File: config.mk
export PLATFORM = asap7
export DESIGN_NAME = csd_conv_param
export DESIGN_NICKNAME = d
export VERILOG_FILES = /design/src/rtl/csd_pkg.sv /design/src/rtl/csd_digit_step.sv /design/src/rtl/csd_conv_param.sv
export SDC_FILE = /design/constraint.sdc
export NUM_CORES = 1
export LEC_CHECK = 0
export ABC_AREA = 0
export BUFFER_PORTS_ARGS = -buffer_cell BUFx2_ASAP7_75t_R
export CORE_AREA = 1 1 12.4 12.6
export CORNER = TC
export DETAILED_ROUTE_END_ITERATION = 7
export DIE_AREA = 0 0 13.4 13.6
export PLACE_DENSITY = 0.86
export RECOVER_POWER = 50
export SYNTH_ARGS = -nofsm -noshare
export SYNTH_HDL_FRONTEND = slang
export SYNTH_SLANG_ARGS = --single-unit
File: constraint.sdc
# times in ps, capacitances in fF
create_clock -name clk -period 510 [get_ports clk]
set_input_delay 51 -clock clk [delete_from_list [all_inputs] [get_ports clk]]
set_output_delay 51 -clock clk [all_outputs]
set_load 1 [all_outputs]
File: src/rtl/csd_pkg.sv
// Shared digit codes, FSM states and digit decode for the CSD converter.
// Digit codes are 2-bit two's complement, so valid codes double as signed values.
package csd_pkg;
  localparam logic [1:0] DIG_ZERO = 2'b00;
  localparam logic [1:0] DIG_POS  = 2'b01;
  localparam logic [1:0] DIG_NEG  = 2'b11;
  localparam logic [1:0] DIG_INV  = 2'b10;

  typedef enum logic [1:0] {IDLE, RUN, DONE} state_t;

  function automatic logic signed [1:0] dig_decode(input logic [1:0] code);
    return (code == DIG_INV) ? 2'sb00 : $signed(code);
  endfunction
endpackage

File: src/rtl/csd_digit_step.sv
// One LSB-first NAF recoding step: a_i plus carry, looking ahead at a_{i+1}.
module csd_digit_step (
  input  logic signed [1:0] i_a,
  input  logic signed [1:0] i_a_nxt,
  input  logic signed [1:0] i_carry,
  output logic signed [1:0] o_z,
  output logic signed [1:0] o_carry
);
  logic signed [2:0] w_t;

  assign w_t = {i_a[1], i_a} + {i_carry[1], i_carry};

  // Odd t is +/-1: emit -t and carry t when the next digit is odd, so the
  // next sum becomes even and the output stays non-adjacent.
  always_comb begin
    o_z     = 2'sb00;
    o_carry = w_t[2:1];
    if (w_t[0]) begin
      if (i_a_nxt != 2'sb00) begin
        o_z     = 2'sb00 - w_t[1:0];
        o_carry = w_t[1:0];
      end else begin
        o_z     = w_t[1:0];
        o_carry = 2'sb00;
      end
    end
  end
endmodule

File: src/rtl/csd_conv_param.sv
// Signed-digit to CSD converter: DIGITS-entry input memory, serial LSB-first
// conversion into a DIGITS+1-entry result memory. CSD_WEIGHT_EN adds the weight counter.
module csd_conv_param
  import csd_pkg::*;
#(
  parameter int DIGITS = 16,
  parameter int ADDR_W = 5
) (
  input  logic              clk,
  input  logic              reset,
  input  logic              start,
  input  logic              weCsd,
  input  logic [ADDR_W-1:0] address,
  input  logic [1:0]        dataIn,
  input  logic              reCsd,
  output logic [1:0]        dataOut,
  output logic [1:0]        Zi,
  output logic              Zvalid,
  output logic              busy,
  output logic              done,
  output logic              err
`ifdef CSD_WEIGHT_EN
  , output logic [ADDR_W-1:0] weight
`endif
);
  state_t                r_state, w_state_nxt;
  logic [ADDR_W-1:0]     r_idx;
  logic signed [1:0]     r_carry;
  logic                  r_start_q;
  logic [DIGITS-1:0][1:0] r_in_mem;
  logic [DIGITS:0][1:0]  r_res_mem;
  logic signed [1:0]     w_a, w_a_nxt, w_z, w_carry_nxt;
  logic [1:0]            w_rd;
  logic                  w_launch;

  assign w_launch = start & ~r_start_q;

  // Digits beyond the input memory read as zero.
  always_comb begin
    w_a     = 2'sb00;
    w_a_nxt = 2'sb00;
    w_rd    = DIG_ZERO;
    for (int k = 0; k < DIGITS; k++)
      if (r_idx == ADDR_W'(k)) w_a = dig_decode(r_in_mem[k]);
    for (int k = 1; k < DIGITS; k++)
      if (r_idx == ADDR_W'(k - 1)) w_a_nxt = dig_decode(r_in_mem[k]);
    for (int k = 0; k <= DIGITS; k++)
      if (address == ADDR_W'(k)) w_rd = r_res_mem[k];
  end

  csd_digit_step u_step (
    .i_a     (w_a),
    .i_a_nxt (w_a_nxt),
    .i_carry (r_carry),
    .o_z     (w_z),
    .o_carry (w_carry_nxt)
  );

  always_ff @(posedge clk or negedge reset) begin
    if (!reset) r_state <= IDLE;
    else        r_state <= w_state_nxt;
  end

  always_comb begin
    w_state_nxt = r_state;
    busy        = 1'b0;
    done        = 1'b0;
    Zvalid      = 1'b0;
    Zi          = DIG_ZERO;
    case (r_state)
      IDLE: if (w_launch) w_state_nxt = RUN;
      RUN: begin
        busy   = 1'b1;
        Zvalid = 1'b1;
        Zi     = w_z;
        if (r_idx == ADDR_W'(DIGITS)) w_state_nxt = DONE;
      end
      DONE: begin
        busy        = 1'b1;
        done        = 1'b1;
        w_state_nxt = IDLE;
      end
      default: w_state_nxt = IDLE;
    endcase
  end

  always_ff @(posedge clk or negedge reset) begin
    if (!reset) begin
      r_idx     <= '0;
      r_carry   <= 2'sb00;
      r_start_q <= 1'b0;
      r_in_mem  <= '0;
      r_res_mem <= '0;
      dataOut   <= DIG_ZERO;
      err       <= 1'b0;
    end else begin
      r_start_q <= start;
      if (reCsd) dataOut <= w_rd;
      case (r_state)
        IDLE: begin
          if (w_launch) begin
            r_idx   <= '0;
            r_carry <= 2'sb00;
            err     <= 1'b0;
          end
          if (weCsd && address < ADDR_W'(DIGITS)) begin
            for (int k = 0; k < DIGITS; k++)
              if (address == ADDR_W'(k))
                r_in_mem[k] <= (dataIn == DIG_INV) ? DIG_ZERO : dataIn;
            if (dataIn == DIG_INV) err <= 1'b1;
          end
        end
        RUN: begin
          for (int k = 0; k <= DIGITS; k++)
            if (r_idx == ADDR_W'(k)) r_res_mem[k] <= w_z;
          r_carry <= w_carry_nxt;
          r_idx   <= r_idx + 1'b1;
        end
        default: ;
      endcase
    end
  end

`ifdef CSD_WEIGHT_EN
  always_ff @(posedge clk or negedge reset) begin
    if (!reset)                            weight <= '0;
    else if (r_state == IDLE && w_launch)  weight <= '0;
    else if (r_state == RUN && w_z != 2'sb00) weight <= weight + 1'b1;
  end
`endif
endmodule

Yosys cells after proc, flatten, opt, wreduce, memory -nomap -nowiden
Index checks and enable logic that the tools add are counted. Widths: inputs -> output; s select.

Flip-flop bits (word level): 79.

Add/sub/neg operators: 3. $lt $le $gt $ge: 1. Equality and inequality tests: 53. Mux-type cells: 83. Bitwise gates (word level): 2. Reduce and logical (&&, ||, !) cells: 42.

Operators by type and width (count): $mux 2 (73); $eq 5x4->1 const B (16); $reduce_and 3->1 (16); $eq 5x3->1 const B (8); $reduce_and 2->1 (19); $eq 2x2->1 const B (18); $eq 5x2->1 const B (4); $eq 5x1->1 const B (2); $eq 5x5->1 const B (2); $logic_not 5->1 (2); $pmux 5 s2 (1); $pmux 2 s2 (2); $mux 1 (6); $add 5x1->5 const B (1); $lt 5x5->1 const B (1); $mux 5 (1); $ne 2x2->1 const B (2); $reduce_bool 2->1 (2); $add 2x2->3 (1); $eq 2x1->1 const B (1); $logic_not 2->1 (1); $reduce_or 2->1 (1); $sub 1x2->2 const A (1); $and 1x1->1 (1); 2 further kinds (2).

Logic depth before layout (Yosys ltp)
Gate-level depths: netlist (run 1).

Depth after elaboration: 23. Depth in mapped cells: 13. Mapped depth without buffers: 11.

Hierarchy
A second synthesis (run 1) with hierarchy kept.

Cell total of the unflattened synthesis: 491. Area total of the unflattened synthesis: 68.803 µm².

By module, submodules not included: csd_conv_param (times used 1, cells each 477, area an instance 67.374 µm², seq. area each 29.947 µm²); csd_digit_step (times used 1, cells each 14, area an instance 1.429 µm², seq. area each 0.000 µm²).

Worst setup path before layout (run 1)
OpenSTA, ideal clock, no wires.

Path kind: register -> output. Start: reg r_idx[1]. End: out Zi[1]. Data arrival time: 395.3 ps. Path slack: 63.7 ps. Cell stages (with the launch flop): 11. Cell sequence: DFFASRHQNx1 > BUFx6f > OR2x2 > OR5x1 > OA211x2 > AND5x2 > NAND2x1 > AND2x2 > FAx1 > XNOR2x2 > AND3x1.

Cells in the longest elaborated chain, start to end: 22. Elaborated cells on any way between the ends: 53. Those cells by class: add/sub: 2; eq/ne: 15; mux: 34; reduce/logical: 2.

Ends and longest elaborated chain: start: declaration (RTL line csd_conv_param.sv:27) `logic [ADDR_W-1:0] r_idx;`; start signal: assignment (RTL line csd_conv_param.sv:117) `r_idx <= r_idx + 1'b1;`; $logic_not 5->1 (RTL line csd_conv_param.sv:44, csd_conv_param.sv:46); $mux 2 (16 in a row) (RTL line csd_conv_param.sv:44) `if (r_idx == ADDR_W'(k)) w_a = dig_decode(r_in_mem[k]);`; $add 2x2->3 (RTL line csd_digit_step.sv:11) `assign w_t = {i_a[1], i_a} + {i_carry[1], i_carry};`; $sub 1x2->2 (RTL line csd_digit_step.sv:20) `o_z = 2'sb00 - w_t[1:0];`; $mux 2 (RTL line csd_digit_step.sv:19) `if (i_a_nxt != 2'sb00) begin`; $mux 2 (*) (RTL line csd_digit_step.sv:18) `if (w_t[0]) begin`; $mux 2 (*) (RTL line csd_conv_param.sv:70) `case (r_state)`; end: declaration (RTL line csd_conv_param.sv:17) `output logic [1:0] Zi,`.

Mark *: on every way between the ends. The rest lies on a longest branch, timed or not.

Final worst setup path (run 1)
Start: reg r_idx[0]. End: out Zi[1].

The elaborated chain is that of the path after synthesis.

==> results of run 1 <==
==> stage by stage <==
stage	hold slack, ps	TNS [ps]
detailed placement	58.1	0
finish	4.39	-30.1
CTS	3.51	-34.2
floorplan	29.8	0
global placement	56.7	0
global route	1.68	-49.1
==> layer usage <==
layer | wire (um) | part of all wire | up-vias | GRT usage
M7 | 0 | 0 | - | 0
M6 | 2 | 0.0011 | 0 | 0
M5 | 61 | 0.035 | 2 | 0.0420
M4 | 250 | 0.14 | 73 | 0.0246
M3 | 905 | 0.51 | 593 | 0.244
M2 | 548 | 0.31 | 3291 | 0.266
M1 | - | - | 2144 | -
==> registers in the layout, indices dropped and copies added, names as in the netlist <==
signal and flops:
r_state 2, dataOut 2, r_carry 2, r_start_q 1, r_idx 5, r_res_mem 34
r_in_mem 32, err 1
==> critical path, cell delays in order (launching register included) <==
cell	delay, ps
DFFASRHQNx1	86
OR2x2	36
BUFx3	22
OR5x1	51
AND5x2	43
NAND2x1	18
AND2x2	25
FAx1	59
XNOR2x2	39
AND3x1	24
BUFx3	19
==> area by class of cell <==
class	count	area, sq um
Inverter	57	2.60
Sequential cell	79	29.9
Tie cell	79	3.46
Fill cell	610	42.9
Timing Repair Buffer	58	5.19
Multi-Input combinational cell	392	40.4
Clock buffer	14	1.52
Clock inverter	2	0.160
Tap cell	84	2.45
==> how the worst min path moves through the flow <==
stage          start    endpoint  slack [ps]  cells after the start
2_1_floorplan  reset  dataOut[0]          30                      0
3_3_place_gp     err         err          57                      1
3_5_place_dp     err         err          58                      1
4_1_cts        start   r_start_q           4                      2
5_1_grt        start   r_start_q           2                      2
6_report       start   r_start_q           4                      2
==> synth_stat cells (7+ instances only) <==
| master | count |
|---|---|
| DFFASRHQNx1 | 79 |
| OA21x2 | 65 |
| NAND2x1 | 61 |
| INVx1 | 56 |
| OR3x1 | 52 |
| AO21x1 | 28 |
| AND3x1 | 27 |
| NOR2x1 | 22 |
| BUFx2 | 20 |
| AND2x2 | 19 |
| OR4x1 | 17 |
| AND4x1 | 13 |
| AO22x1 | 11 |
| AO22x2 | 9 |
| OR2x2 | 8 |
| BUFx3 | 7 |
| BUFx6f | 7 |
| OA211x2 | 7 |
| OR5x1 | 7 |
==> power by group through the flow <==
stage | sequential [uW] | clock (uW) | combinational [uW]
finish | 304 | 115 | 810
global route | 307 | 122 | 836
CTS | 304 | 116 | 747
detailed placement | 308 | 0 | 710
global placement | 307 | 0 | 701
floorplan | 294 | 0 | 672
==> cell families after synthesis <==
group / share of synthesized area
adders and majority gates: 0.00270
xor gates and xnor gates: 0.00212
other: 0.000579
and+or+nand+nor: 0.301
buffers and inverters: 0.0792
DFF: 0.397
AOI/OAI and AO/OA: 0.218
==> repair_timing <==
| action | CTS | global route |
|---|---|---|
| gates resized for setup | 13 | 9 |
| setup buffers | 9 | 16 |
| hold buffers | 1 | 0 |
| endpoints found under the setup margin | 2 | 2 |
| pin swaps | 6 | 19 |
| gates cloned | 0 | 1 |
| endpoints found under the hold margin | 1 | 0 |
==> impl_metrics.csv, run 1 <==
group,metric,value,unit
sta,max_freq,1850,MHz
clock_network,numCtsBuffers,9,
layout,final_nets,689,
global_routing,groute.usage.overall,0.118,
synth,yosysWarningCount,1,
pwr,leakage,0.0637,uW
clock_network,clock_latency,66,ps
detailed_routing,first_pass_iters,4,
critical_path,worstSetupPathType,"flop to output pin",
synth,yosysUniqueCellTypes,40,
global_routing,gr-total-overflow,0,
clock_network,cts_tree,"done",
sta,layout_setup_ws,-30.1,ps
placed_design,dp_slack,25.9,ps
layout,layout-drive-gt1-share,0.300,
placed_design,dp.cells,722,
sta,finalSetupViolations,1,
floorplan,coreArea,129,sq um
placed_design,place.detailed.hpwl,1.25,mm
critical_path,crit_required,459,ps
outcome,status,"finished with violations",
pwr,cellInternalPower,687,uW
floorplan,die_area,182,sq um
synth,synth-seq-area-share,0.397,
synth,synth_area_leaders,"DFFASRHQNx1 40%, OA21x2 8.8%, NAND2x1 7.1%",
sta,fin_crit_sh,1.06,
synth,ys_ff_latch,79,
job,drv_cap,0,
sta,skew,4.93,ps
detailed_routing,detail-route-antenna-nets,0,
placed_design,placed_area,80.5,sq um
pwr,combPwrFrac,0.659,
sta,period_needed,540,ps
clock_network,path_clk_slew,22,ps
clock_network,root_buffer,"BUFx4",
synth,netlist_area,75.5,sq um
clock_network,cts_max_level,3,
layout,final_cell_mix,"79 x DFFASRHQNx1, 79 x TIEHIx1, 65 x OA21x2, 60 x NAND2x1, 53 x INVx1",
detailed_routing,drt-initial-drc-count,241,
layout,area_growth,13.5,%
clock_network,cts.sinks,79,
layout,diodes,0,
synth,synthCells,564,
floorplan,io_pins,20,
synth,synth_top_cell_area_share,0.397,
floorplan,fp.dieH,13.6,um
layout,finalNonFillerCells,765,
critical_path,critPathCapture,"Zi[1]",
layout,final_area,85.7,sq um
synth,async_flop_share,1.00,
critical_path,crit-reg2reg-launch,"r_idx[0]",
floorplan,die_w,13.4,um
placed_design,place_congestion,0.674,
critical_path,critPathMaxFanout,6,
outcome,violations,"setup timing",
clock_network,clock_path_buffers,2,
pwr,powerDensity,14300,mW/mm^2
sta,worst_pin_slew,217,ps
pwr,ir_drop,9.64,mV
min_path,hold_class,"primary input to flop",
detailed_routing,wl_per_cell,2.31,um
pwr,netSwitchingPower,543,uW
pwr,power,1230,uW
synth,synth_area_per_cell,0.134,sq um
critical_path,critPathCaptureType,"output pin",
critical_path,crit_path_start_kind,"flop",
sta,rsz0062_at_grt,"yes",
global_routing,grt_pass1_wl,2.72,mm
layout,final_core_util,0.667,
pwr,seqPwrFrac,0.247,
synth,yosys.area.top_type,"DFFASRHQNx1",
detailed_routing,viasPerCell,7.98,
sta,slew_headroom,0.321,
sta,finalHoldViolCount,0,
detailed_routing,wirelength,1.77,mm
global_routing,grt_max_degree,48,
floorplan,rows,42,
synth,synth_top_flop_cell,"DFFASRHQNx1",
detailed_routing,vias,6103,
pwr,p_sw_frac,0.442,
global_routing,grt_pass1_vias,5326,
floorplan,start_util,0.587,
detailed_routing,drc_errors,0,
critical_path,critPathLaunch,"r_idx[0]",
sta,drv_slew,0,
critical_path,r2r_end,"r_carry[0]",
critical_path,r2r_cells,11,
critical_path,r2r_slack,47,ps
placed_design,portBuffers,19,
critical_path,cp_data_arrival_time,489,ps
pwr,pwr-share-clk,0.094,
(Power assumes the default switching activity.)
==> inputs of run 2 (changes only) <==
Settings changed: RECOVER_POWER 50 to 25.
==> impl_metrics.csv, run 2 (same netlist as run 1, synthesis figures left out) <==
group,metric,value,unit
outcome,status,"finished with violations",
outcome,violations,"setup timing",
clock_network,cts_tree,"done",
sta,finalSetupViolations,1,
layout,finalNonFillerCells,765,
layout,fillers,609,
global_routing,groute.usage.overall,0.118,
critical_path,critPathCaptureType,"output pin",
pwr,pwr-share-clk,0.094,
layout,final_cell_mix,"79 x DFFASRHQNx1, 79 x TIEHIx1, 65 x OA21x2, 60 x NAND2x1, 53 x INVx1",
floorplan,start_util,0.587,
clock_network,path_clk_slew,22,ps
clock_network,clock_path_buffers,2,
sta,finalHoldViolCount,0,
detailed_routing,drc_errors,0,
global_routing,grt_pass1_vias,5326,
critical_path,critPathMaxFanout,6,
layout,final_nets,689,
placed_design,placed_area,80.5,sq um
detailed_routing,wl_per_cell,2.31,um
global_routing,grt_use_m3,0.244,
pwr,ir_drop,9.64,mV
global_routing,grt_max_degree,48,
global_routing,use_m2,0.266,
detailed_routing,vias,6096,
pwr,combPwrFrac,0.659,
critical_path,cp.buffers_inverters,2,
detailed_routing,drt-initial-drc-count,241,
job,drv_cap,0,
placed_design,place_congestion,0.674,
detailed_routing,viasPerCell,7.97,
layout,largest_reg_flops,34,
placed_design,portBuffers,19,
clock_network,clock_latency,66,ps
floorplan,fp.dieH,13.6,um
placed_design,dp.cells,722,
critical_path,crit_path_frequent_cell,"BUFx3",
pwr,p_sw_frac,0.442,
sta,slew_headroom,0.319,
layout,final_area,85.7,sq um
sta,drv_slew,0,
pwr,netSwitchingPower,543,uW
clock_network,numCtsBuffers,9,
layout,regMostFlops,"r_res_mem",
detailed_routing,detail-route-antenna-nets,0,
sta,rsz0062_at_grt,"yes",
sta,worst_pin_slew,218,ps
pwr,leakage,0.0637,uW
detailed_routing,first_pass_iters,4,
layout,layout-drive-gt1-share,0.300,
sta,max_freq,1850,MHz
global_routing,gr-total-overflow,0,
critical_path,crit_required,459,ps
layout,reg_top3,"r_res_mem x34, r_in_mem x32, r_idx x5",
critical_path,cp_data_arrival_time,489,ps
pwr,seqPwrFrac,0.247,
critical_path,worstSetupPathType,"flop to output pin",
clock_network,cts_max_level,3,
clock_network,cts.sinks,79,
layout,area_growth,13.5,%
floorplan,io_pins,20,
sta,worst_hold_slack,4.39,ps
placed_design,place.detailed.hpwl,1.25,mm
sta,layout_setup_ws,-30.1,ps
layout,diodes,0,
detailed_routing,wirelength,1.77,mm
floorplan,die_w,13.4,um
layout,final_core_util,0.667,
critical_path,crit_path_start_kind,"flop",
critical_path,cp_slowest_cell,"DFFASRHQNx1",
floorplan,coreArea,129,sq um
clock_network,root_buffer,"BUFx4",
critical_path,path_delay_family,"simple AND/OR/NAND/NOR gates",
pwr,cellInternalPower,687,uW
pwr,powerDensity,14300,mW/mm^2
critical_path,critPathMaxStageDelay,86,ps
critical_path,path_cells,"OR2x2 > BUFx3 > OR5x1 > AND5x2 > NAND2x1 > AND2x2 > FAx1 > XNOR2x2 > AND3x1 > BUFx3",
global_routing,grt_pass1_wl,2.72,mm
sta,fin_crit_sh,1.06,
global_routing,grt_util_m4,0.0246,
floorplan,rows,42,
min_path,hold_class,"primary input to flop",
floorplan,die_area,182,sq um
sta,skew,4.93,ps
global_routing,grt_busiest_layer,"M2",
sta,period_needed,540,ps
## run 2: power by group through the flow
stage / Combinational [uW] / Sequential, uW / Clock [uW]
floorplan: 672 / 294 / 0
global route: 836 / 307 / 122
global placement: 701 / 307 / 0
detailed placement: 710 / 308 / 0
CTS: 747 / 304 / 116
finish: 810 / 304 / 115
## run 2: area by class of cell
type                    instances  area (sq um)  share of cell area
clock buffers                  14          1.52              0.0177
clock inverters                 2         0.160             0.00187
inverters                      57          2.60              0.0303
multi-input cells             392          40.4               0.471
flip-flops and latches         79          29.9               0.349
well taps                      84          2.45              0.0286
tie cells                      79          3.46              0.0403
repair buffers                 58          5.21              0.0607
## run 2: worst register-to-register path, delay by kind of cell (launching register included)
family | cells | stage delay, ps
buf+inv | 2 | 50
simple gates | 5 | 174
compound gates | 3 | 93
flops | 1 | 86
fa+ha+maj | 1 | 55
## run 2: per-stage QoR
stage	setup TNS, ps	total power (uW)	setup WS, ps
after global routing	-49.1	1260	-49.1
after CTS	-34.2	1170	-34.2
final	-30.1	1230	-30.1
after detailed placement	0	1020	25.9
after global placement	0	1010	30.9
after floorplan	0	966	63.7
## run 2: worst paths after layout
path / start / end / slack [ps] / cells after the start
worst max-delay path: r_idx[0] / Zi[1] / -30 / 10
worst min-delay path: start / r_start_q / 4 / 2
worst max register to register: r_idx[0] / r_carry[0] / 47 / 11
worst min register to register: err / err / 57 / 1
max in group asynchronous: reset / r_idx[4] / 355 / 2
min in group asynchronous: reset / r_res_mem[18] / 16 / 1
## run 2: what timing repair did
action	4_1_cts	5_1_grt
pin swaps	6	19
gates cloned	0	1
hold buffers	1	0
endpoints found under the setup margin	2	2
gates resized for setup	13	9
setup buffers	9	16
hold endpoints to repair	1	0
## run 2: per-layer routing
metal | routed length [um] | share of wire
M4 | 251 | 0.14
M7 | 0 | 0
M3 | 905 | 0.51
M2 | 546 | 0.31
M6 | 2 | 0.0011
M5 | 61 | 0.035
==> inputs of run 3 (changes only) <==
Settings changed: ABC_AREA 0 to 1, CORE_AREA 1 1 12.4 12.6 to 1 1 11.9 12.1, DIE_AREA 0 0 13.4 13.6 to 0 0 12.9 13.1, PLACE_DENSITY 0.86 to 0.87.
==> impl_metrics.csv, run 3 <==
group,metric,value,unit
critical_path,critPathLaunch,"r_idx[0]",
clock_network,cts_max_level,3,
pwr,p_sw_frac,0.457,
critical_path,critPathMaxFanout,5,
layout,diodes,0,
pwr,ir_drop,9.00,mV
synth,synthXorXnorAreaFrac,0.00483,
critical_path,cp_slowest_cell,"DFFASRHQNx1",
placed_design,portBuffers,19,
detailed_routing,wirelength,1.52,mm
job,drv_cap,0,
critical_path,cp_data_arrival_time,505,ps
placed_design,place.detailed.hpwl,1.04,mm
synth,yosysWarningCount,1,
synth,synthTopCellsByCount,"80 x NOR2x1, 79 x DFFASRHQNx1, 74 x INVx1",
pwr,netSwitchingPower,519,uW
synth,synth_area_per_cell,0.134,sq um
sta,finalSetupTns,-46.0,ps
global_routing,grt_pass1_vias,4797,
critical_path,critPathCaptureType,"output pin",
sta,skew,5.23,ps
detailed_routing,first_pass_iters,4,
detailed_routing,viasPerCell,7.08,
floorplan,die_area,169,sq um
pwr,cellInternalPower,616,uW
layout,layout-drive-gt1-share,0.228,
clock_network,clock_path_buffers,2,
sta,fin_crit_sh,1.09,
global_routing,grt_max_degree,51,
placed_design,dp_slack,-19.9,ps
floorplan,rows,40,
sta,period_needed,556,ps
floorplan,io_pins,20,
pwr,leakage,0.0596,uW
synth,yosysUniqueCellTypes,39,
synth,ys_ff_latch,79,
layout,regMostFlops,"r_res_mem",
synth,synth_comb_area_leader,"simple AND/OR/NAND/NOR gates",
critical_path,critPathMaxStageDelay,69,ps
clock_network,path_clk_slew,24,ps
sta,worst_pin_slew,229,ps
clock_network,clock_latency,66,ps
clock_network,cts_tree,"done",
clock_network,cts.sinks,79,
synth,synth-simple-area-share,0.342,
outcome,status,"finished with violations",
sta,layout_setup_ws,-46.0,ps
global_routing,grt_use_m3,0.243,
floorplan,coreArea,117,sq um
pwr,powerDensity,13900,mW/mm^2
min_path,hold_class,"primary input to flop",
critical_path,crit_required,459,ps
floorplan,start_util,0.592,
global_routing,groute.usage.overall,0.111,
synth,async_flop_share,1.00,
sta,slew_headroom,0.285,
layout,largest_reg_flops,34,
synth,yosysMostFrequentCell,"NOR2x1",
detailed_routing,vias,5264,
sta,rsz0062_at_grt,"yes",
sta,max_freq,1800,MHz
synth,netlist_area,69.4,sq um
floorplan,fp.dieH,13.1,um
critical_path,crit_path_frequent_cell,"BUFx3",
layout,final_nets,671,
clock_network,root_buffer,"BUFx4",
synth,synthCells,518,
critical_path,crit_path_start_kind,"flop",
critical_path,crit-reg2reg-launch,"r_idx[0]",
sta,finalSetupViolations,1,
detailed_routing,wl_per_cell,2.04,um
global_routing,use_m2,0.251,
min_path,hp-start,"start",
layout,area_growth,17.8,%
synth,synth_area_leaders,"DFFASRHQNx1 43%, NOR2x1 10%, AO21x1 6.7%",
detailed_routing,drt-initial-drc-count,125,
global_routing,grt_util_m4,0.0211,
clock_network,numCtsBuffers,9,
sta,finalHoldViolCount,0,
synth,synth_top_flop_cell,"DFFASRHQNx1",
pwr,combPwrFrac,0.637,
global_routing,grt_busiest_layer,"M2",
synth,synth_top_cell_area_share,0.432,
critical_path,path_cells,"BUFx3 > NAND2x2 > NOR2x2 > NAND3x1 > OR2x2 > AND5x1 > AND5x1 > AND3x2 > FAx1 > BUFx3 > AND2x4 > OAI21x1 > NOR2x1 > BUFx3",
pwr,power,1140,uW
layout,final_cell_mix,"79 x DFFASRHQNx1, 79 x TIEHIx1, 78 x NOR2x1, 71 x INVx1, 53 x AO21x1",
synth,yosys.area.top_type,"DFFASRHQNx1",
global_routing,gr-total-overflow,0,
synth,synth-adder-area-share,0.00294,
synth,synth-seq-area-share,0.432,
global_routing,grt_pass1_wl,2.37,mm
detailed_routing,drc_errors,0,
layout,reg_top3,"r_res_mem x34, r_in_mem x32, r_idx x5",
synth,synth_compound_area_frac,0.149,
critical_path,worstSetupPathType,"flop to output pin",
placed_design,place_congestion,0.581,
floorplan,die_w,12.9,um
sta,drv_slew,0,
pwr,seqPwrFrac,0.267,
outcome,violations,"setup timing",
detailed_routing,detail-route-antenna-nets,0,
pwr,pwr-share-clk,0.096,
layout,fillers,536,
[run 3: changes by cell type in the layout (fill, tap and decap cells not counted), moves of 11 or more]
cell     previous run  this run
INVx1              53        71
AND4x1             13         2
AO22x1             11         0
NOR2x1             22        78
AND3x1             25        46
AOI21x1             5        20
AO21x1             28        53
NAND2x1            60        19
OR3x1              52        21
OA21x2             65         7
[run 3: final timing paths]
kind	end	slack, ps	cells past startpoint
hold reg to reg	dataOut[0]	67	3
setup / recovery	Zi[1]	-46	14
max in group asynchronous	err	352	2
hold / removal	r_start_q	4	2
setup reg to reg	r_res_mem[13]	8	15
min in group asynchronous	r_res_mem[30]	24	1
[run 3: final cells by class]
| type | count | area (sq um) | area share |
|---|---|---|---|
| Tap cell | 80 | 2.33 | 0.0286 |
| Inverter | 78 | 3.57 | 0.0437 |
| Multi-Input combinational cell | 348 | 35.3 | 0.432 |
| Timing Repair Buffer | 62 | 5.50 | 0.0673 |
| Tie cell | 79 | 3.46 | 0.0423 |
| Timing Repair inverter | 1 | 0.0437 | 0.000535 |
| Sequential cell | 79 | 29.9 | 0.367 |
| Clock inverter | 3 | 0.219 | 0.00268 |
| Clock buffer | 13 | 1.31 | 0.0161 |
[run 3: worst max-delay path, delay by kind of cell (launching register included)]
family                   cells  cell delay, ps
AND/OR/NAND/NOR              9             228
buffers and inverters        3              79
flip-flops                   1              69
adder cells (fa/ha/maj)      1              45
AO/OA/AOI/OAI                1              17
[run 3: metal layers]
layer / routed length, um / vias to the layer above
M1: - / 1906
M2: 471 / 2826
M3: 798 / 479
M4: 207 / 51
M5: 37 / 2
M6: 1 / 0
M7: 0 / -
[run 3: logic make-up after synthesis]
group           after synthesis
flops                        79
buf+inv                      90
other cells                   1
fa+ha+maj                     1
xor+xnor                      2
compound gates              100
simple gates                245
[run 3: power groups by stage]
stage | registers [uW] | logic (uW) | clock network [uW]
final | 303 | 723 | 109
after global routing | 306 | 748 | 115
after CTS | 303 | 688 | 109
after detailed placement | 312 | 596 | 0
after global placement | 312 | 585 | 0
after floorplan | 309 | 524 | 0
[run 3: timing repair]
action	in CTS	in global routing
cloned	1	0
gates resized for setup	14	6
pin swaps	16	7
hold buffers	1	0
hold endpoints to repair	1	0
endpoints found under the setup margin	18	18
setup buffers	23	8
[run 3: per-stage QoR]
stage / area (sq um) / utilization / std cells / hold WS [ps]
6_report: 81.7 / 0.697 / 743 / 4.38
5_1_grt: 81.7 / 0.697 / 743 / 1.09
4_1_cts: 80.6 / 0.687 / 735 / 2.67
3_5_place_dp: 76.2 / 0.650 / 694 / 57.6
3_3_place_gp: 76.2 / 0.650 / 694 / 57.5
2_1_floorplan: 72.8 / - / 596 / 29.8
